**config.mk**
```make
export PLATFORM = asap7
export DESIGN_NAME = ifetch_unit
export DESIGN_NICKNAME = d
export VERILOG_FILES = /design/src/rtl/ifetch_unit.sv
export SDC_FILE = /design/constraint.sdc
export NUM_CORES = 1
export LEC_CHECK = 0
export BUFFER_PORTS_ARGS = -buffer_cell BUFx2_ASAP7_75t_R
export CORE_ASPECT_RATIO = 0.7
export CORE_MARGIN = 1
export CORE_UTILIZATION = 61
export CORNER = BC
export CTS_CLUSTER_DIAMETER = 15
export DETAILED_ROUTE_END_ITERATION = 16
export PLACE_DENSITY = 0.9
export SLEW_MARGIN = 20
export SYNTH_ARGS = -nofsm -noshare
export SYNTH_HDL_FRONTEND = slang
export SYNTH_SLANG_ARGS = --single-unit
export TNS_END_PERCENT = 30
```
**constraint.sdc**
```tcl
# times in ps, capacitances in fF
create_clock -name clk -period 680 [get_ports clk]
set_clock_uncertainty 10 [all_clocks]
set_input_delay 68 -clock clk [delete_from_list [all_inputs] [get_ports clk]]
set_output_delay 68 -clock clk [all_outputs]
set_load 2 [all_outputs]
```
**src/rtl/ifetch_unit.sv**
```systemverilog
// Instruction-fetch stage: owns the fetch PC, issues one icache request at a time,
// pre-decodes the returned word (length + static branch prediction) and feeds the IQ.
module ifetch_unit #(
  parameter logic [31:0] RESET_PC = 32'h0000_0000
) (
  input  logic        clk,
  input  logic        rst,
  input  logic        rdy,
  output logic        to_icache,
  output logic [31:0] pc,
  input  logic        have_result,
  input  logic [31:0] inst_in,
  input  logic        iq_full,
  output logic        iq_valid,
  output logic [31:0] iq_inst,
  output logic [31:0] iq_pc,
  output logic        iq_is_c,
  output logic        iq_pred_taken,
  output logic [31:0] iq_pred_pc,
  input  logic        flush,
  input  logic [31:0] flush_pc
);

  typedef enum logic [1:0] {ISSUE, WAIT, HOLD} state_t;

  state_t      state;
  logic        discard;
  logic [31:0] redirect_pc;

  logic        dec_is_c;
  logic        dec_taken;
  logic [31:0] dec_inst;
  logic [31:0] dec_next;
  logic [31:0] seq_pc;
  logic [31:0] br_target;
  logic [31:0] imm_j;
  logic [31:0] imm_b;
  logic [31:0] imm_cj;
  logic [31:0] imm_cb;

  always_comb begin
    imm_j  = {{12{inst_in[31]}}, inst_in[19:12], inst_in[20], inst_in[30:21], 1'b0};
    imm_b  = {{20{inst_in[31]}}, inst_in[7], inst_in[30:25], inst_in[11:8], 1'b0};
    imm_cj = {{21{inst_in[12]}}, inst_in[8], inst_in[10:9], inst_in[6], inst_in[7],
              inst_in[2], inst_in[11], inst_in[5:3], 1'b0};
    imm_cb = {{24{inst_in[12]}}, inst_in[6:5], inst_in[2], inst_in[11:10], inst_in[4:3], 1'b0};

    dec_is_c  = (inst_in[1:0] != 2'b11);
    seq_pc    = pc + (dec_is_c ? 32'd2 : 32'd4);
    dec_taken = 1'b0;
    br_target = seq_pc;

    if (!dec_is_c) begin
      if (inst_in[6:0] == 7'b1101111) begin
        dec_taken = 1'b1;
        br_target = pc + imm_j;
      end else if (inst_in[6:0] == 7'b1100011) begin
        dec_taken = inst_in[31];
        br_target = pc + imm_b;
      end
    end else if (inst_in[1:0] == 2'b01) begin
      if (inst_in[15:13] == 3'b101) begin
        dec_taken = 1'b1;
        br_target = pc + imm_cj;
      end else if (inst_in[15:14] == 2'b11) begin
        dec_taken = inst_in[12];
        br_target = pc + imm_cb;
      end
    end

    dec_next = dec_taken ? br_target : seq_pc;
    dec_inst = dec_is_c ? {16'h0000, inst_in[15:0]} : inst_in;
  end

  // Request is decoded from the registered state so that IQ acceptance and the
  // next request land in the same cycle (two-cycle hit throughput).
  assign to_icache = !rst && rdy && !flush &&
                     ((state == ISSUE) || ((state == HOLD) && !iq_full));

  always_ff @(posedge clk or posedge rst) begin
    if (rst) begin
      state         <= ISSUE;
      pc            <= RESET_PC;
      discard       <= 1'b0;
      redirect_pc   <= '0;
      iq_valid      <= 1'b0;
      iq_inst       <= '0;
      iq_pc         <= '0;
      iq_is_c       <= 1'b0;
      iq_pred_taken <= 1'b0;
      iq_pred_pc    <= '0;
    end else if (rdy) begin
      if (flush) begin
        iq_valid <= 1'b0;
        if (state == WAIT && !have_result) begin
          // Outstanding request: redirect is deferred until the stale response returns.
          discard     <= 1'b1;
          redirect_pc <= flush_pc;
        end else begin
          discard <= 1'b0;
          pc      <= flush_pc;
          state   <= ISSUE;
        end
      end else begin
        case (state)
          ISSUE: state <= WAIT;
          WAIT: begin
            if (have_result) begin
              if (discard) begin
                discard <= 1'b0;
                pc      <= redirect_pc;
                state   <= ISSUE;
              end else begin
                iq_valid      <= 1'b1;
                iq_inst       <= dec_inst;
                iq_pc         <= pc;
                iq_is_c       <= dec_is_c;
                iq_pred_taken <= dec_taken;
                iq_pred_pc    <= dec_next;
                pc            <= dec_next;
                state         <= HOLD;
              end
            end
          end
          HOLD: begin
            if (!iq_full) begin
              iq_valid <= 1'b0;
              state    <= WAIT;
            end
          end
          default: state <= ISSUE;
        endcase
      end
    end
  end

endmodule

```
# Word-level counts from Yosys, hierarchy flattened
# Index checks and enable logic that the tools add are counted.
# classes
shift	0
n_reduce_logical	20
muxes	35
n_eq_ne	12
bitwise	2
mul	0
addsub	5
order_cmp	0
div_mod_pow	0
# op_table
operator	count
two-way mux 32 bit	13
adder 32 bit	4
adder 32 x 3 -> 32 bit	1
== test 7 bit, second input constant	2
two-way mux 1 bit	14
two-way mux 2 bit	5
AND reduction 5 bit	2
!= test 3 bit, second input constant	3
AND reduction 4 bit	2
case mux 2 bit (3 select lines)	1
AND reduction 3 bit	2
logical AND 1 bit	5
== test 2 x 1 -> 1 bit, second input constant	2
== test 2 bit, second input constant	2
logical NOT 1 bit	4
!= test 2 bit, second input constant	2
nonzero test 2 bit	2
== test 3 bit, second input constant	1
two-way mux 3 bit	1
nonzero test 3 bit	1
logical NOT 2 bit	1
inverter 1 bit	2
case mux 1 bit (2 select lines)	1
logical OR 1 bit	1
# word_totals
n_memories	0
mem_bits_rw	0
reg_bits	166
latchBits	0
romBits	0

# Logic depth before layout (Yosys ltp)
# Gate-level depths: netlist of the first run.
# depth
depth_word	12
depth_mapped	15

# Worst setup path before layout of the first run
# Ideal clock, no wire load.
# synth_path
kind	input -> output
startpoint	input rst
endpoint	output to_icache
t_arrival_ps	485.8
setup_slack_ps	116.2
cell_stages	2
cell_sequence	INVx1 -> AND3x1
# synth_via
elab_chain_len	4
# synth_rtl
item	line_no	rtl
from (decl)	7	input logic rst,
logical NOT 1 bit (no source line)	-	
logical AND 1 bit (3 in series)	77	assign to_icache = !rst && rdy && !flush &&
to (decl)	9	output logic to_icache,
# No other way between the ends.

# Worst setup path in the final report of the first run
# layout_path
startpoint	register pc[6]
endpoint	register pc[31]
# layout_via
elab_chain_len	10
word_cells_on_any_way	16
cone_classes	add/sub: 5; mux: 11
# layout_rtl
item	line_no	rtl
from (decl)	10	output logic [31:0] pc,
from (signal assigned)	101	pc <= flush_pc;
from (signal assigned)	111	pc <= redirect_pc;
from (signal assigned)	120	pc <= dec_next;
adder 32 x 3 -> 32 bit / adder 32 bit (equally long branches)	49, 67	
two-way mux 32 bit	65	end else if (inst_in[15:14] == 2'b11) begin
two-way mux 32 bit	62	if (inst_in[15:13] == 3'b101) begin
two-way mux 32 bit	61	end else if (inst_in[1:0] == 2'b01) begin
two-way mux 32 bit	53	if (!dec_is_c) begin
two-way mux 32 bit *	71	dec_next = dec_taken ? br_target : seq_pc;
two-way mux 32 bit *	109	if (discard) begin
two-way mux 32 bit *	108	if (have_result) begin
two-way mux 32 bit *	105	case (state)
two-way mux 32 bit *	93	if (flush) begin
# Mark *: on every way between the ends. The rest lies on a longest branch, timed or not. The select of a mux whose other input is x is not followed.
# A chain may end at the register's enable or synchronous reset.

==> flow_summary.toml, run 1 <==
[logic_synthesis]
ys_warn_count = 1
syn_area_per_cell_um2 = 0.122
ys_ff_latch = 165
synth.distinct_cells = 47
synth_top_area_cell = "DFFASRHQNx1"
ys_top_cells_by_area = "DFFASRHQNx1 24%, XNOR2x2 7.8%, OA21x2 7.3%"
synth_top_area_frac = 0.243
synthFlopType = "DFFASRHQNx1"
async_reset_ff_frac = 1.00
syn_area_um2 = 257
postSynthCellCount = 2104
ys_seq_area_frac = 0.243

[setup_path]
path_max_fanout = 17
startpoint_type = "register"
crit_path_start = "pc[6]"
r2r_start = "pc[6]"
path_class = "register to register"
r2r_slack_ps = 219
r2r_end = "pc[31]"
cp.required_ps = 728
arrival_ps = 509
r2r_cells = 11
cp-end-kind = "register"

[floorplanning]
initial_utilization = 0.617
die_w_um = 26.6
coreArea_um2 = 417
ios = 202
rows = 63
die_h_um = 19.2
die_area_um2 = 510

[detailed_routing]
totalWireLength_mm = 7.66
avgViaCountPerCell = 9.36
wire_per_inst_um = 3.12
antenna_left = 0
drc = 0
first_pass_iters = 9
drt_iter0_markers = 814
vias = 23000

[global_route]
grt_max_degree = 86
use_m2 = 0.387
grt_util_m3 = 0.347
track_usage = 0.175
grt-busiest-layer = "M2"
grt_pass1_vias = 19700
use_m4 = 0.0743
grt-ovfl-total = 0
grt_pass1_wl_mm = 11.1

[sta]
hold_viol_final = 0
relSlewSlack = 0.279
holdWs_ps = 6.25
finalMaxSlewViolations = 0
period_share = 0.678
rsz0062_at_grt = "false"
worst_pin_slew_ps = 231
max_freq_ghz = 2.17
setup_viol = 0
fin_ws_ps = 219
tns_ps = 0
finalWorstPathRequiredPeriod_ps = 461

[clock_tree]
clock_latency_ps = 68
cts_sinks = 165
postCtsSetupRepairBufs = 0
cts_hold_buf = 0
htree_levels = 4
clk_path_buf_depth = 2
clockRootBuffer = "BUFx8"
cts-resized-gates = 0
cts_inserted_buffers = 17
cts_tree = "done"
clkTransAtPathRegs_ps = 13

[run]
cap_viol_max_count = 0

[placed_design]
dp_slack_ps = 203
dp_cells = 2421
placed_cell_area_um2 = 270
gp_congestion = 0.675
io_buffers = 201
dpl.hpwl_mm = 5.55

[final_layout]
fin_cells = 2459
syn2layout_area_growth_pct = 8.63
seqCellArea_um2 = 62.5
antenna_cells = 0
drive_gt1_frac = 0.388
fin_area_um2 = 280
fin_util = 0.671
multi_input_area_um2 = 173
nets = 2393
fillCellCount = 2135

[hold_path]
worst_hold_startpoint = "flush_pc[1]"
worstHoldPathType = "primary input to register"
min_to = "redirect_pc[1]"
hold_depth = 2

[power]
p_sw_frac = 0.422
power.internal_mw = 2.11
combPwrFrac = 0.635
switchingPower_mw = 1.54
total_power_mw = 3.66
vdd_drop_max_mv = 4.87
clockPowerShare = 0.125
p_seq_frac = 0.241
p_per_area_nw_per_um2 = 13100
leakage_nw = 165

[outcome]
status = "complete, no violations"
## placed cells by master, fill, tap and decap left out, drive strengths merged, types with 7 or more instances in the layout
cell,n
OA21,183
INV,201
NOR2,48
AND3,68
AOI22,15
AOI21,37
OA211,78
AOI211,8
BUF,241
OR3,110
OR2,45
DFFASRHQN,165
NAND3,7
XNOR2,130
AO21,199
AO32,39
NAND2,147
AO22,31
OA31,11
OR4,29
OR5,9
TIEHI,165
OAI21,54
AND4,30
XOR2,51
AND2,119
AO221,45
MAJ,8
NOR3,11
## sequential cells by signal, indices dropped and copies added (netlist names)
| signal | cells |
|---|---|
| iq_valid | 1 |
| redirect_pc | 32 |
| pc | 32 |
| discard | 1 |
| iq_pred_taken | 1 |
| state | 2 |
| iq_inst | 32 |
| iq_pc | 32 |
| iq_pred_pc | 31 |
| iq_is_c | 1 |
## synthesized netlist by cell type (all sizes together), types with 6 or more instances
master     instances
DFFASRHQN        165
MAJ                8
AO22              31
XOR2              51
OA21             183
AND4              30
AND3              68
XNOR2            130
OR3              110
NOR2              48
NOR3              11
OAI21             54
AO31               6
OR5                9
AND2             119
AOI211             8
AO32              39
OA31              11
NAND3              7
AO21             199
OA211             78
BUF              186
AOI21             37
AOI22             15
AO221             45
INV              194
OR2               45
OR4               29
NAND2            147
AND5               6
## cells by family after synthesis
| family | after synthesis | synth area share |
|---|---|---|
| compound gates | 737 | 0.327 |
| xor+xnor | 181 | 0.113 |
| fa+ha+maj | 11 | 0.00646 |
| buf+inv | 380 | 0.0869 |
| flops | 165 | 0.243 |
| other cells | 1 | 0.000170 |
| simple gates | 629 | 0.224 |
## metal layers
metal / wire length (µm) / part of all wire
M2: 2210 / 0.29
M3: 3600 / 0.47
M4: 1440 / 0.19
M5: 388 / 0.051
M6: 23 / 0.0030
M7: 0 / 0
## worst max path at each step
stage / end / slack (ps) / cells past startpoint
floorplan: to_icache / 116 / 2
global placement: iq_pred_pc[29] / 208 / 10
detailed placement: iq_pred_pc[29] / 203 / 10
CTS: pc[31] / 235 / 11
global route: pc[31] / 215 / 11
finish: pc[31] / 219 / 11
## worst max-delay path: stages, from the launching register on
cell         delay [ps]
DFFASRHQNx1          88
INVx1                53
AO22x1               35
AO32x1               38
OA211x2              29
OR3x1                30
AO21x1               33
AO22x1               29
XNOR2x1              16
AO221x1              23
AO221x1              25
AO221x1              24
## cell type report
type,count,share of cell area
clock buffers,22,0.0224
clock inverters,10,0.00579
repair buffers,219,0.0617
multi-input cells,1558,0.617
well taps,126,0.0131
inverters,194,0.0306
flip-flops and latches,165,0.224
tie cells,165,0.0258
## power by group through the flow
| stage | combinational (mW) | sequential [mW] | clock [mW] |
|---|---|---|---|
| finish | 2.32 | 0.879 | 0.455 |
| global route | 2.38 | 0.885 | 0.467 |
| CTS | 2.29 | 0.870 | 0.455 |
| detailed placement | 2.28 | 0.877 | 0 |
| global placement | 2.25 | 0.873 | 0 |
| floorplan | 2.06 | 0.727 | 0 |
No activity file was read; power rests on OpenSTA's default activity.
==> run 2, diff against run 1 <==
- clock period: 680 -> 480 ps (I/O delays scaled with it)
==> run 2 against run 1 <==
The flow now finishes with violations (hold timing). First-iteration DRC count down 3.8%. Critical path depth up 2. Via count rose by 2.0%. Hold slack worse by 11 ps. Setup slack worse by 170 ps. Clock-buffer cell count decreased by 1. Clock power increased by 42%. Design area up 2.5%. Wire length is 2.4% higher. Total power is 42% higher. Die area is the same. Utilization up 1.6 points. Largest cell class unchanged.
==> flow_summary.toml, run 2 (synthesis results as in run 1) <==
[sta]
holdWs_ps = -5.16
worst_pin_slew_ps = 302
finalMaxSlewViolations = 0
setup_viol = 0
period_share = 0.909
finalWorstPathRequiredPeriod_ps = 436
hold_viol_final = 9
max_freq_ghz = 2.29
relSlewSlack = 0.0576
rsz0062_at_grt = "false"
tns_ps = 0

[detailed_routing]
drc = 0
vias = 23500
antenna_left = 0
wl_m3_mm = 3.64
avgViaCountPerCell = 9.18
top_layer_used = "M7"
first_pass_iters = 4
drt_iter0_markers = 783
wl_m2_mm = 2.27
wire_per_inst_um = 3.07
totalWireLength_mm = 7.85
wl_m4_mm = 1.50

[clock_tree]
cts_tree = "done"
cts_inserted_buffers = 17
clockRootBuffer = "BUFx8"
clkTransAtPathRegs_ps = 11
cts_sinks = 165
clock_latency_ps = 71
htree_levels = 4
cts_hold_buf = 62
clk_path_buf_depth = 2
postCtsSetupRepairBufs = 0
cts-resized-gates = 0

[hold_path]
worstHoldPathType = "primary input to asynchronous set/reset pin"

[setup_path]
crit_end = "pc[31]"
path_max_fanout = 14
arrival_ps = 480
crit_path_start = "pc[2]"
startpoint_type = "register"
r2r_end = "pc[31]"
cp.required_ps = 524
r2r_start = "pc[2]"
cp-end-kind = "register"
r2r_cells = 13
path_class = "register to register"
r2r_slack_ps = 44

[power]
p_seq_frac = 0.221
vdd_drop_max_mv = 5.68
p_sw_frac = 0.421
leakage_nw = 170
power.internal_mw = 3.01
combPwrFrac = 0.655
clockPowerShare = 0.124
p_per_area_nw_per_um2 = 18100
switchingPower_mw = 2.19
total_power_mw = 5.20

[final_layout]
syn2layout_area_growth_pct = 11.3
final_cell_mix = "270 x BUFx2, 199 x AO21x1, 191 x INVx1, 183 x OA21x2"
fin_area_um2 = 287
fin_util = 0.687
antenna_cells = 0
layout_commonest_cell = "BUFx2"
drive_gt1_frac = 0.413
fin_cells = 2556
nets = 2491

[outcome]
failed_checks = "hold timing"
status = "finished, violations left"

[floorplanning]
ios = 202
coreArea_um2 = 417
rows = 63
die_h_um = 19.2
initial_utilization = 0.617
die_area_um2 = 510
die_w_um = 26.6

[global_route]
grt-ovfl-total = 0
grt_pass1_wl_mm = 11.5
grt_max_degree = 111
track_usage = 0.181
grt_pass1_vias = 20500

[placed_design]
dp_cells = 2456
io_buffers = 201
dpl.hpwl_mm = 5.74
gp_congestion = 0.673
placed_cell_area_um2 = 274

[run]
cap_viol_max_count = 0
[run 2: cell count changes in the layout (fill, tap and decap cells not counted), sizes merged]
| cell | delta |
|---|---|
| BUF | +97 |
[run 2: how the worst min path moves through the flow]
stage                        start        endpoint  slack (ps)
detailed placement  iq_pred_pc[12]  iq_pred_pc[12]          29
finish                         rst   iq_pred_pc[6]          -5
global route           inst_in[14]     iq_inst[14]       0.009
floorplan           iq_pred_pc[12]  iq_pred_pc[12]          27
global placement    iq_pred_pc[12]  iq_pred_pc[12]          28
CTS                    inst_in[25]     iq_inst[25]        0.02
[run 2: worst max-delay path: stages, from the launching register on]
cell	delay, ps
DFFASRHQNx1	55
INVx1	46
FAx1	36
INVx1	15
OA211x2	34
OA31x2	22
OA211x2	24
OR3x1	29
AO21x1	33
AO22x1	30
XNOR2x1	16
AO221x1	22
AO221x1	23
AO221x1	21
[run 2: cell type report]
| cell class | instances | area [µm²] |
|---|---|---|
| clock buffers | 21 | 6.18 |
| clock inverters | 10 | 1.65 |
| fillers | 2149 | 131 |
| inverters | 194 | 8.54 |
| multi-input cells | 1558 | 173 |
| flip-flops and latches | 165 | 62.5 |
| well taps | 126 | 3.67 |
| tie cells | 165 | 7.22 |
| repair buffers | 317 | 24.1 |
[run 2: through the flow]
step,hold slack [ps],setup slack [ps]
after detailed placement,28.7,64.0
after CTS,0.0214,55.7
after floorplan,26.9,105
after global placement,28.2,68.6
final,-5.16,43.7
after global routing,0.00901,38.0
[run 2: power by group through the flow]
stage	registers [mW]	clock network (mW)	logic, mW
floorplan	1.02	0	2.92
global placement	1.14	0	3.29
detailed placement	1.15	0	3.33
CTS	1.14	0.645	3.36
global route	1.16	0.662	3.49
finish	1.15	0.645	3.40
[run 2: metal layers]
metal / GRT usage / up-vias
M2: 0.393 / 12300
M5: 0.0618 / 21
M4: 0.0870 / 489
M6: 0 / 2
M7: 0 / -
M1: - / 7872
M3: 0.350 / 2777
==> run 3, diff against run 2 <==
- BUFFER_PORTS_ARGS: -buffer_cell BUFx2_ASAP7_75t_R -> unset
- DONT_BUFFER_PORTS: unset -> 1
- PLACE_DENSITY: 0.9 -> 0.85
==> run 3 against run 2 <==
The flow now finishes without violations. Setup slack got worse by 6.5 ps. Sequential power about the same. Final cell count decreased by 2.9%. Fmax decreased by 1.5%. First-iteration DRC count decreased by 8.2%. Wire length increased by 2.1%. Clock-buffer cell count decreased by 1. Critical path type unchanged. Register-to-register slack got worse by 6 ps. Non-clock buffer count decreased by 73. Highest routed layer is now M6. Critical path depth decreased by 2. Utilization decreased by 1.4 points. Die area unchanged.
==> flow_summary.toml, run 3 (synthesis results as in run 1) <==
[floorplanning]
initial_utilization = 0.617
die_h_um = 19.2
rows = 63
ios = 202
die_area_um2 = 510
die_w_um = 26.6
coreArea_um2 = 417

[clock_tree]
cts_tree = "done"
clk_path_buf_depth = 2
htree_levels = 4
clkTransAtPathRegs_ps = 13
cts_inserted_buffers = 17
clock_latency_ps = 73
clockRootBuffer = "BUFx8"
postCtsSetupRepairBufs = 0
cts-resized-gates = 0
cts_sinks = 165

[detailed_routing]
drt_iter0_markers = 719
vias = 23100
wl_m2_mm = 2.22
drc = 0
antenna_left = 0
wl_m4_mm = 1.62
totalWireLength_mm = 8.01
avgViaCountPerCell = 9.30
wire_per_inst_um = 3.23
wl_m3_mm = 3.73
first_pass_iters = 5
top_layer_used = "M6"

[sta]
worst_pin_slew_ps = 269
relSlewSlack = 0.159
hold_viol_final = 0
holdWs_ps = 1.90
rsz0062_at_grt = "false"
setup_viol = 0
fin_ws_ps = 37.2
tns_ps = 0
max_freq_ghz = 2.26
finalMaxSlewViolations = 0
finalWorstPathRequiredPeriod_ps = 443
period_share = 0.922

[final_layout]
fin_area_um2 = 281
fillCellCount = 2074
fin_util = 0.673
syn2layout_area_growth_pct = 8.99
antenna_cells = 0
nets = 2418
final_cell_mix = "199 x AO21x1, 199 x BUFx2, 191 x INVx1, 183 x OA21x2"
drive_gt1_frac = 0.395
fin_cells = 2483

[placed_design]
placed_cell_area_um2 = 259
dp_cells = 2254
dpl.hpwl_mm = 5.69
io_buffers = 0
dp_slack_ps = 67.0
gp_congestion = 0.678

[global_route]
grt-ovfl-total = 0
grt_pass1_vias = 19900
track_usage = 0.184
grt_max_degree = 98
grt_pass1_wl_mm = 11.6

[power]
p_per_area_nw_per_um2 = 18000
vdd_drop_max_mv = 5.77
leakage_nw = 166
total_power_mw = 5.04

[setup_path]
startpoint_type = "register"
cp.required_ps = 512
path_max_fanout = 15
arrival_ps = 475
cp-end-kind = "register"
path_class = "register to register"

[outcome]
status = "complete, no violations"

[run]
cap_viol_max_count = 0

[hold_path]
worstHoldPathType = "primary input to register"
-- run 3: area by class of cell --
| class | instances | area (µm²) | area share |
|---|---|---|---|
| timing repair buffer | 244 | 18.6 | 0.0662 |
| clock inverter | 11 | 1.74 | 0.00618 |
| sequential | 165 | 62.5 | 0.223 |
| tap | 126 | 3.67 | 0.0131 |
| inverter | 194 | 8.54 | 0.0305 |
| multi-input combinational | 1558 | 173 | 0.615 |
| tie | 165 | 7.22 | 0.0257 |
| clock buffer | 20 | 5.73 | 0.0204 |
-- run 3: report_power, final --
group | switching [mW] | leakage (nW) | internal (mW)
clock network | 0.256 | 6.59 | 0.361
logic | 1.63 | 139 | 1.65
registers | 0.253 | 19.7 | 0.893
-- run 3: path summary, 6_finish.rpt --
kind                       slack (ps)  cells past startpoint      startpoint              to
setup / recovery                   37                     11           pc[4]  iq_pred_pc[29]
hold / removal                      2                      4     inst_in[30]     iq_inst[30]
setup reg to reg                   37                     11           pc[4]  iq_pred_pc[29]
hold reg to reg                    29                      1  iq_pred_pc[12]  iq_pred_pc[12]
max in group asynchronous         352                      4             rst          pc[22]
min in group asynchronous           5                      4             rst           pc[9]
-- run 3: worst max-delay path, cell delays in order (launching register included) --
cell,delay (ps)
DFFASRHQNx1,67
OR4x1,33
AO21x1,36
OR4x2,59
OR3x1,33
OR2x2,20
OA21x2,20
OR3x1,22
AO33x2,27
OA211x2,26
OR4x1,33
AOI22x1,13
-- run 3: repair_timing --
item                                   CTS  global route
setup endpoints to repair                0             0
endpoints found under the hold margin  112            26
hold buffers                           176            22
-- run 3: per-layer routing --
metal / vias to the layer above / track usage
M4: 418 / 0.0909
M6: 0 / 0.00571
M5: 22 / 0.0554
M7: - / 0
M2: 12200 / 0.393
M1: 7724 / -
M3: 2763 / 0.360
